File: src/rtl/trail_pkg.sv
// trail_pkg -- shared constants and types for the player trail effect.
//
// Used by trail_manager (slot update engine) and by the renderer, so the
// geometry constants (player position/size, particle size) live here once.
//
// Contents:
//   TRAIL_N, LIFE_MAX           default slot count / spawn life
//   TRAIL_SIZE, PLAYER_X,
//   PLAYER_SIZE                 sprite geometry in pixels
//   SPAWN_X                     particle x at spawn (just left of the player)
//   SPAWN_Y_OFS                 particle y offset from player top (centred)
//   trail_state_e               trail_manager FSM states
//   gamemode_e                  game mode encoding on the gamemode bus
//   spawn_y()                   saturating spawn y computation
package trail_pkg;

    localparam int TRAIL_N     = 41;
    localparam int LIFE_MAX    = 10;
    localparam int TRAIL_SIZE  = 8;
    localparam int PLAYER_X    = 160;
    localparam int PLAYER_SIZE = 40;

    // Particle spawns immediately behind the player, vertically centred on it.
    localparam logic [9:0] SPAWN_X     = 10'(PLAYER_X - TRAIL_SIZE);
    localparam int         SPAWN_Y_OFS = PLAYER_SIZE / 2 - TRAIL_SIZE / 2;

    typedef enum logic [1:0] {
        IDLE  = 2'd0,
        SCAN  = 2'd1,
        SPAWN = 2'd2
    } trail_state_e;

    typedef enum logic [1:0] {
        GM_INIT  = 2'b00,
        GM_PLAY  = 2'b01,
        GM_PAUSE = 2'b10,
        GM_END   = 2'b11
    } gamemode_e;

    // y position of a fresh particle, clamped to the 9-bit screen range.
    function automatic logic [8:0] spawn_y(input logic [8:0] py);
        logic [9:0] sum;
        sum = {1'b0, py} + 10'(SPAWN_Y_OFS);
        return sum[9] ? 9'd511 : sum[8:0];
    endfunction

endpackage

File: src/rtl/trail_manager_if.sv
// trail_manager_if -- bus between the game control logic and trail_manager.
//
// Signals:
//   frame_tick   one-cycle pulse at vertical blank start
//   gamemode     00 initial, 01 in-game, 10 paused, 11 ended
//   player_y     player top edge
//   trail_x/y    per-slot particle position (registered in trail_manager)
//   trail_life   per-slot remaining life, 0 = invisible
//   busy         high while a frame update is in progress
//   overrun      sticky: a frame_tick arrived while busy
//
// Modports:
//   master  game side: drives frame_tick/gamemode/player_y, reads trail state
//   slave   trail_manager side
interface trail_manager_if #(
    parameter int TRAIL_N = trail_pkg::TRAIL_N
);

    logic                     frame_tick;
    logic [1:0]               gamemode;
    logic [8:0]               player_y;
    logic [TRAIL_N-1:0][9:0]  trail_x;
    logic [TRAIL_N-1:0][8:0]  trail_y;
    logic [TRAIL_N-1:0][3:0]  trail_life;
    logic                     busy;
    logic                     overrun;

    modport master (
        output frame_tick, gamemode, player_y,
        input  trail_x, trail_y, trail_life, busy, overrun
    );

    modport slave (
        input  frame_tick, gamemode, player_y,
        output trail_x, trail_y, trail_life, busy, overrun
    );

endinterface

File: src/rtl/trail_manager.sv
// trail_manager -- ring buffer of trail particles behind the player.
//
// Once per in-game frame the block walks every slot (one per clock), ageing
// live particles, and every SPAWN_DIV frames writes a fresh particle into
// the oldest slot. Spawning happens after the walk so a new particle keeps
// its full life for the frame it appears in.
//
// Ports:
//   clk   single clock
//   rst   asynchronous, active-high reset
//   bus   trail_manager_if.slave (frame_tick, gamemode, player_y in;
//         trail_x/y/life, busy, overrun out -- all outputs registered)
//
// Parameters:
//   TRAIL_N      number of particle slots
//   LIFE_MAX     life loaded at spawn
//   SPAWN_DIV    frames between spawns, 1..15
//   TRAIL_DRIFT  leftward pixels per frame when drift is enabled
//
// Build option:
//   TRAIL_DRIFT_EN  when defined, live particles move left by TRAIL_DRIFT
//                   each frame and die when they would cross x=0.
module trail_manager #(
    parameter int TRAIL_N     = trail_pkg::TRAIL_N,
    parameter int LIFE_MAX    = trail_pkg::LIFE_MAX,
    parameter int SPAWN_DIV   = 2,
    parameter int TRAIL_DRIFT = 4
) (
    input  logic           clk,
    input  logic           rst,
    trail_manager_if.slave bus
);

    import trail_pkg::*;

`ifdef TRAIL_DRIFT_EN
    localparam bit DRIFT_EN = 1'b1;
`else
    localparam bit DRIFT_EN = 1'b0;
`endif

    localparam int               IDX_W    = (TRAIL_N > 1) ? $clog2(TRAIL_N) : 1;
    localparam logic [IDX_W-1:0] LAST_IDX = IDX_W'(TRAIL_N - 1);
    localparam logic [3:0]       CNT_LAST = 4'(SPAWN_DIV - 1);
    localparam logic [3:0]       LIFE_INIT = 4'(LIFE_MAX);
    localparam logic [9:0]       DRIFT_X  = 10'(TRAIL_DRIFT);

    trail_state_e             state;
    logic [IDX_W-1:0]         idx;
    logic [IDX_W-1:0]         wr_ptr;     // next slot to overwrite (oldest)
    logic [3:0]               spawn_cnt;  // frames since last spawn
    logic                     busy_q;
    logic                     overrun_q;
    logic [TRAIL_N-1:0][9:0]  x_q;
    logic [TRAIL_N-1:0][8:0]  y_q;
    logic [TRAIL_N-1:0][3:0]  life_q;

    always_ff @(posedge clk or posedge rst) begin
        if (rst) begin
            state     <= IDLE;
            idx       <= '0;
            wr_ptr    <= '0;
            spawn_cnt <= '0;
            busy_q    <= 1'b0;
            overrun_q <= 1'b0;
            x_q       <= '0;
            y_q       <= '0;
            life_q    <= '0;
        end else begin
            // busy_q is only ever high outside IDLE, where the clear below
            // cannot fire, so set and clear never collide.
            if (bus.frame_tick && busy_q)
                overrun_q <= 1'b1;

            case (state)
                IDLE: begin
                    if (bus.gamemode == GM_INIT) begin
                        life_q    <= '0;
                        wr_ptr    <= '0;
                        spawn_cnt <= '0;
                        overrun_q <= 1'b0;
                    end else if (bus.gamemode == GM_PLAY && bus.frame_tick) begin
                        state  <= SCAN;
                        idx    <= '0;
                        busy_q <= 1'b1;
                    end
                end

                SCAN: begin
                    if (life_q[idx] != 4'd0) begin
                        if (DRIFT_EN && (x_q[idx] < DRIFT_X)) begin
                            // would leave the screen: kill it, keep x
                            life_q[idx] <= 4'd0;
                        end else begin
                            life_q[idx] <= life_q[idx] - 4'd1;
                            if (DRIFT_EN)
                                x_q[idx] <= x_q[idx] - DRIFT_X;
                        end
                    end

                    if (idx == LAST_IDX) begin
                        if (spawn_cnt == CNT_LAST) begin
                            spawn_cnt <= '0;
                            state     <= SPAWN;
                        end else begin
                            spawn_cnt <= spawn_cnt + 4'd1;
                            state     <= IDLE;
                            busy_q    <= 1'b0;
                        end
                    end else begin
                        idx <= idx + 1'b1;
                    end
                end

                SPAWN: begin
                    x_q[wr_ptr]    <= SPAWN_X;
                    y_q[wr_ptr]    <= spawn_y(bus.player_y);
                    life_q[wr_ptr] <= LIFE_INIT;
                    wr_ptr         <= (wr_ptr == LAST_IDX) ? '0 : wr_ptr + 1'b1;
                    state          <= IDLE;
                    busy_q         <= 1'b0;
                end

                default: begin
                    state  <= IDLE;
                    busy_q <= 1'b0;
                end
            endcase
        end
    end

    assign bus.trail_x    = x_q;
    assign bus.trail_y    = y_q;
    assign bus.trail_life = life_q;
    assign bus.busy       = busy_q;
    assign bus.overrun    = overrun_q;

endmodule

File: src/flat_wrapper.sv
// flat-port wrapper written by rule: the top's interface ports become plain ports
module trail_manager_flat import trail_pkg::*;
#(
    parameter int TRAIL_N     = trail_pkg::TRAIL_N,
    parameter int LIFE_MAX    = trail_pkg::LIFE_MAX,
    parameter int SPAWN_DIV   = 2,
    parameter int TRAIL_DRIFT = 4
)
  (clk, rst, bus_frame_tick, bus_gamemode, bus_player_y, bus_trail_x, bus_trail_y, bus_trail_life, bus_busy, bus_overrun);
  trail_manager_if #(.TRAIL_N(TRAIL_N)) bus_i ();
  input  logic clk;
  input  logic rst;
  input wire logic [$bits(bus_i.frame_tick)-1:0] bus_frame_tick;
  input wire logic [$bits(bus_i.gamemode)-1:0] bus_gamemode;
  input wire logic [$bits(bus_i.player_y)-1:0] bus_player_y;
  output wire logic [$bits(bus_i.trail_x)-1:0] bus_trail_x;
  output wire logic [$bits(bus_i.trail_y)-1:0] bus_trail_y;
  output wire logic [$bits(bus_i.trail_life)-1:0] bus_trail_life;
  output wire logic [$bits(bus_i.busy)-1:0] bus_busy;
  output wire logic [$bits(bus_i.overrun)-1:0] bus_overrun;
  assign bus_i.frame_tick = bus_frame_tick;
  assign bus_i.gamemode = bus_gamemode;
  assign bus_i.player_y = bus_player_y;
  assign bus_trail_x = bus_i.trail_x;
  assign bus_trail_y = bus_i.trail_y;
  assign bus_trail_life = bus_i.trail_life;
  assign bus_busy = bus_i.busy;
  assign bus_overrun = bus_i.overrun;
  trail_manager #(.TRAIL_N(TRAIL_N), .LIFE_MAX(LIFE_MAX), .SPAWN_DIV(SPAWN_DIV), .TRAIL_DRIFT(TRAIL_DRIFT)) u_core (.clk(clk), .rst(rst), .bus(bus_i));
endmodule
File: config.mk
export PLATFORM = asap7
export DESIGN_NAME = trail_manager_flat
export DESIGN_NICKNAME = d
export VERILOG_FILES = /design/src/rtl/trail_pkg.sv /design/src/rtl/trail_manager_if.sv /design/src/rtl/trail_manager.sv /design/src/flat_wrapper.sv
export SDC_FILE = /design/constraint.sdc
export NUM_CORES = 2
export LEC_CHECK = 0
export ABC_AREA = 1
export BUFFER_PORTS_ARGS = -buffer_cell BUFx2_ASAP7_75t_R
export CAP_MARGIN = 20
export CORE_MARGIN = 1.5
export CORE_UTILIZATION = 53
export CORNER = TC
export CTS_BUF_LIST = BUFx2_ASAP7_75t_R
export DETAILED_ROUTE_END_ITERATION = 7
export PLACE_DENSITY = 0.89
export REMOVE_ABC_BUFFERS = 1
export SYNTH_ARGS = -nofsm -noshare
export SYNTH_HDL_FRONTEND = slang
export SYNTH_SLANG_ARGS = --single-unit
File: constraint.sdc
# times in ps, capacitances in fF
create_clock -name clk -period 3060 [get_ports clk]
set_clock_uncertainty 10 [all_clocks]
set_input_delay 459 -clock clk [delete_from_list [all_inputs] [get_ports clk]]
set_output_delay 459 -clock clk [all_outputs]
set_load 2 [all_outputs]
## Word-level counts from Yosys, hierarchy flattened

Index checks and enable logic that the tools add are counted.

- Output and inout port bits: 945
- Register bits: 963

- Muxes and demuxes: 40
- Bitwise gates (word level): 6
- Reductions and logical operators: 16
- Eq/ne operators: 13
- Order comparisons: 4
- Add/subtract/negate cells: 5

Operators with widths:

| cell | count |
|---|---|
| 164-bit one-hot mux with 3 select lines | 1 |
| 369-bit bitwise mux | 1 |
| 164-bit two-way mux | 2 |
| 287-bit bitwise AND | 1 |
| 287-bit inverter | 1 |
| 164-bit bitwise mux | 1 |
| 123-bit OR | 1 |
| 82-bit bitwise AND | 1 |
| 82-bit inverter | 1 |
| 82-bit OR | 1 |
| 10-bit demux with 6-bit select | 1 |
| 9-bit demux with 6-bit select | 1 |
| 4-bit demux with 6-bit select | 2 |
| 6-bit two-way mux | 5 |
| 4-bit binary-select mux with 6-bit select | 1 |
| 4-bit two-way mux | 6 |
| 6-bit one-hot mux with 2 select lines | 2 |
| 9-bit two-way mux | 2 |
| 6-bit by 7-bit < comparator with 1-bit output (second input constant) | 2 |
| 6-bit by 1-bit adder with 6-bit output (second input constant) | 2 |
| 6-bit == test (second input constant) | 2 |
| 6-bit by 1-bit greater-or-equal comparator with 1-bit output (second input constant) | 2 |
| 9-bit by 5-bit adder with 10-bit output (second input constant) | 1 |
| 10-bit two-way mux | 1 |
| other kinds (20) | 43 |

## Longest topological paths before layout

- Word-level depth: 7
- Mapped depth: 19

## Least setup slack after synthesis

Ideal clock, no wire load.

- Kind: in2reg
- Start: input bus_gamemode[0]
- End: register u_core.life_q (netlist bit u_core.bus.trail_life[101])
- Required time: 3,023.3 ps
- Stages on the path: 10
- Buffers on the path: 4
- Path slack: 2,360.1 ps
- Arrival: 663.2 ps
- Cell sequence: NOR2x1 -> INVx1 -> AO21x1 -> BUFx2 -> INVx1 -> AOI21x1 -> BUFx3 -> BUFx6f -> BUFx3 -> OAI21x1

- Word-level cells in the longest chain between the ends: 3

RTL lines:

| item | RTL line | source |
|---|---|---|
| start, declared | flat_wrapper.sv:14 | `input wire logic [$bits(bus_i.gamemode)-1:0] bus_gamemode;` |
| 2-bit zero test | trail_manager.sv:77 | `if (bus.gamemode == GM_INIT) begin` |
| 2-bit by 1-bit inequality test with 1-bit output (no line) | -- |  |
| 3-bit AND reduction (no line) | -- |  |
| end signal, assigned by index | trail_manager.sv:95 | `life_q[idx] <= life_q[idx] - 4'd1;` |
| end, declared | trail_manager.sv:56 | `logic [TRAIL_N-1:0][3:0] life_q;` |

No other way between the ends.
A chain may end at the register's enable or synchronous reset.

## Worst setup path after layout

- Start: register u_core.idx[0]
- End: register u_core.life_q (netlist bit u_core.bus.trail_life[7])

- Word-level cells in the longest chain between the ends: 7
- Elaborated cells between the ends (all ways): 14

RTL lines:

| item | RTL line | source |
|---|---|---|
| start, declared | trail_manager.sv:49 | `logic [IDX_W-1:0] idx;` |
| start signal, assigned | trail_manager.sv:111 | `idx <= idx + 1'b1;` |
| branches (longest 7 deep; another with 4-bit by 1-bit subtractor with 4-bit output) | -- |  |

Several ways; the timed one is not identified. The select of a mux whose other input is x is not followed.

==> qor.csv <==
stage;metric;value;unit
cells_and_area;multi_input_area;264;µm²
place;hpwl;15.8;mm
setup_path;reg2reg_slack;2148;ps
route;num_vias;54735;
global_route;grt_max_degree;177;
synthesis;synth_cell_types;31;
setup_path;cp-startpoint;u_core.idx[0];
cells_and_area;drive_above_1_share;23.3;%
setup_path;crit_slowest_cell;DFFASRHQNx1;
clock_tree;clock_sinks;963;
setup_path;worstSetupEndpointType;register;
route;initialDrtViolationCount;1672;
floorplanning;coreArea;1320;µm²
cells_and_area;nets;6938;
timing;rsz0062_at_grt;no;
route;drt_pass1_iterations;6;
synthesis;yosysWarnings;1;
clock_tree;holdBufCountCts;0;
place;pre_cts_slack;2072;ps
setup_path;timing.critical_path.from_type;register;
outcome;outcome;completed;
job;drv_cap;0;
synthesis;synth-simple-area-share;18.6;%
global_route;grt-ovfl-total;0;
timing;post-route-period-util;29.8;%
clock_tree;cts_resized;0;
setup_path;cp_max_fo;34;
synthesis;synth_cells;5148;
floorplanning;start_util;53.6;%
floorplanning;die_h;39.5;µm
setup_path;timing.critical_path.mode_cell;NAND2x1;
floorplanning;num_rows;134;
floorplanning;num_io_pins;959;
setup_path;crit_type;register to register;
route;vias_per_cell;7.41;
hold_path;worstHoldStart;u_core.bus.trail_life[104];
setup_path;worstPathCellList;INVx2 -> NOR2x2 -> AOI22x1 -> NAND3x1 -> AOI21x1 -> NAND2x1 -> NAND2x1 -> NOR2x2 -> BUFx3 -> OAI21x1 -> NAND2x1 -> BUFx3 -> OAI21x1 -> AOI21x1;
global_route;grt_first_pass_wirelength;31.1;mm
route;route.detailed.drc;0;
timing;finalHoldViolations;0;
setup_path;worstPathRequired;3175;ps
cells_and_area;syn2layout_area_growth;17.5;%
timing;relSlewSlack;12.8;%
setup_path;cp_slowest_stage_delay;156;ps
place;dp.cells;7086;
clock_tree;cts_root_buffer;BUFx2;
place;numPortBuffers;958;
timing;timing.final.ws_setup;2148;ps
power;vdd_ir_drop_max;2.08;mV
synthesis;syn_area;706;µm²
setup_path;arrival;1027;ps
route;wirelength;21.8;mm
timing;setup_tns;0;ps
synthesis;yosysSeqAreaShare;51.7;%
cells_and_area;fillCellCount;5860;
clock_tree;cts_tree;built;
global_route;grt_usage;16.2;%
setup_path;reg2reg_from;u_core.idx[0];
clock_tree;path_clk_slew;27;ps
clock_tree;clock_path_buffers;3;
synthesis;synth_compound_area_share;18.6;%
floorplanning;fp.dieW;39.5;µm
synthesis;post_synth_fa_ha_maj_area_fraction;0;%
timing;setup_viol;0;
cells_and_area;regArea;365;µm²
timing;clock.fmax;1.10;GHz
place;routabilityCongestion;0.635;
floorplanning;fp.dieArea;1560;µm²
clock_tree;cts_buffers;165;
route;post_drt_wl_per_cell;2.95;µm
synthesis;synthXorXnorAreaFrac;0.114;%
timing;min_period;912;ps
power;finalPower;1.13;mW
cells_and_area;final_cell_count_no_fill;7389;
synthesis;synth_comb_area_leader;compound AO/OA/AOI/OAI gates;
hold_path;hp-class;register to register;
synthesis;avgSynthCellArea;0.137;µm²
power;p_leak;641;nW
power;power_density;1360;nW/µm²
timing;tightest_slew;279;ps
timing;final_max_slew_viol_count;0;
route;drtAntennaViolNets;0;
global_route;grt_pass1_vias;48594;
clock_tree;post-cts-setup-buffers;0;
clock_tree;clkLatencyLatePin;160;ps
cells_and_area;diodes;0;
clock_tree;h-tree-depth;4;
synthesis;ys_ff_latch;963;
[cells in the final DEF (no fill, tap or decap), drive strengths merged]
master / netlist / layout
DFFASRHQN: 963 / 963
OA211: 1 / 1
OA21: 243 / 243
TIEHI: 1 / 963
NOR3: 49 / 49
OAI22: 14 / 14
AND4: 2 / 2
AOI21: 192 / 192
CKINVDC: 0 / 6
NAND3: 54 / 54
NAND2: 264 / 264
AOI22: 35 / 35
BUF: 368 / 1253
AND2: 66 / 66
AO21: 560 / 560
OR3: 2 / 2
AO32: 7 / 7
XOR2: 4 / 4
OAI21: 233 / 233
AND3: 170 / 170
AO22: 1 / 1
OR2: 2 / 2
NOR2: 801 / 801
INV: 1115 / 1167
XNOR2: 1 / 1
[metrics by stage]
stage	util (%)	hold WS, ps	area, µm²
detailed placement	61.0	46.4	805
floorplan	-	44.9	720
global route	63.0	47.0	830
finish	63.0	45.2	830
CTS	62.7	45.4	827
global placement	61.0	46.0	804
[kinds of logic after synthesis]
kind of cell | count (synthesis)
DFF | 963
AOI/OAI and AO/OA | 1286
xor gates and xnor gates | 5
other | 1
and+or+nand+nor | 1410
buffers and inverters | 1483
[layer usage]
layer	routed length, µm	global-route usage, %	vias up
M1	-	-	18305
M2	5480	32.9	29067
M3	10100	30.9	6319
M4	4700	10.1	980
M5	1350	6.15	52
M6	155	0.936	12
M7	33	0.209	-
[critical path, delay by kind of cell (launching register included)]
family | cells | cell delay [ps]
flip-flops | 1 | 156
buffers and inverters | 3 | 218
AND/OR/NAND/NOR | 6 | 280
AO/OA/AOI/OAI | 5 | 123
[state kept, by name, indices dropped and copies added, names as in the netlist]
signal,count
u_core.idx,6
u_core.bus.overrun,1
u_core.bus.trail_x,410
u_core.bus.busy,1
u_core.spawn_cnt,4
u_core.bus.trail_y,369
u_core.bus.trail_life,164
u_core.wr_ptr,6
u_core.state,2
[worst paths after layout]
check                                        endpoint  cells after the start
min in group asynchronous     u_core.bus.trail_y[102]                      2
min reg2reg                u_core.bus.trail_life[104]                      1
max reg2reg                  u_core.bus.trail_life[7]                     14
max                          u_core.bus.trail_life[7]                     14
max in group asynchronous      u_core.bus.trail_y[38]                      7
min                        u_core.bus.trail_life[104]                      1
[cell usage after synthesis]
cell type	count	area, µm²
NOR2x1	797	69.7
AND2x2	66	5.77
OAI22x1	14	2.04
AOI21x1	192	22.4
AND4x1	2	0.204
INVx2	6	0.350
TIEHIx1	1	0.0437
OAI21x1	233	27.2
INVx1	1109	48.5
BUFx3	43	3.76
BUFx6f	14	2.04
XNOR2x2	1	0.160
AO32x1	7	0.816
NOR2x2	4	0.583
AOI22x1	35	5.10
OR2x2	2	0.175
NAND2x2	1	0.146
NAND3x2	1	0.292
AND3x1	170	14.9
NAND2x1	263	23.0
NOR3x1	49	7.86
AO22x1	1	0.131
BUFx4f	7	0.816
XOR2x2	4	0.642
NAND3x1	53	8.50
DFFASRHQNx1	963	365
OA211x2	1	0.117
AO21x1	560	49.0
OA21x2	243	24.8
OR3x1	2	0.175
BUFx2	304	22.2
[cell type report]
class                      instances  share of cell area [%]
clock buffer                     238                    2.09
inverter                        1115                    5.89
tie                              963                    5.07
timing repair buffer            1015                    9.40
sequential                       963                    44.0
tap                              336                    1.18
multi-input combinational       2701                    31.8
clock inverter                    58                   0.634
[report_power, final]
part,switching (mW),total (mW),internal [mW]
clock,0.148,0.231,0.0830
sequential,0.0221,0.281,0.258
combinational,0.443,0.616,0.173
total,0.613,1.13,0.514
Note: power is estimated with default switching activity, not from simulation.
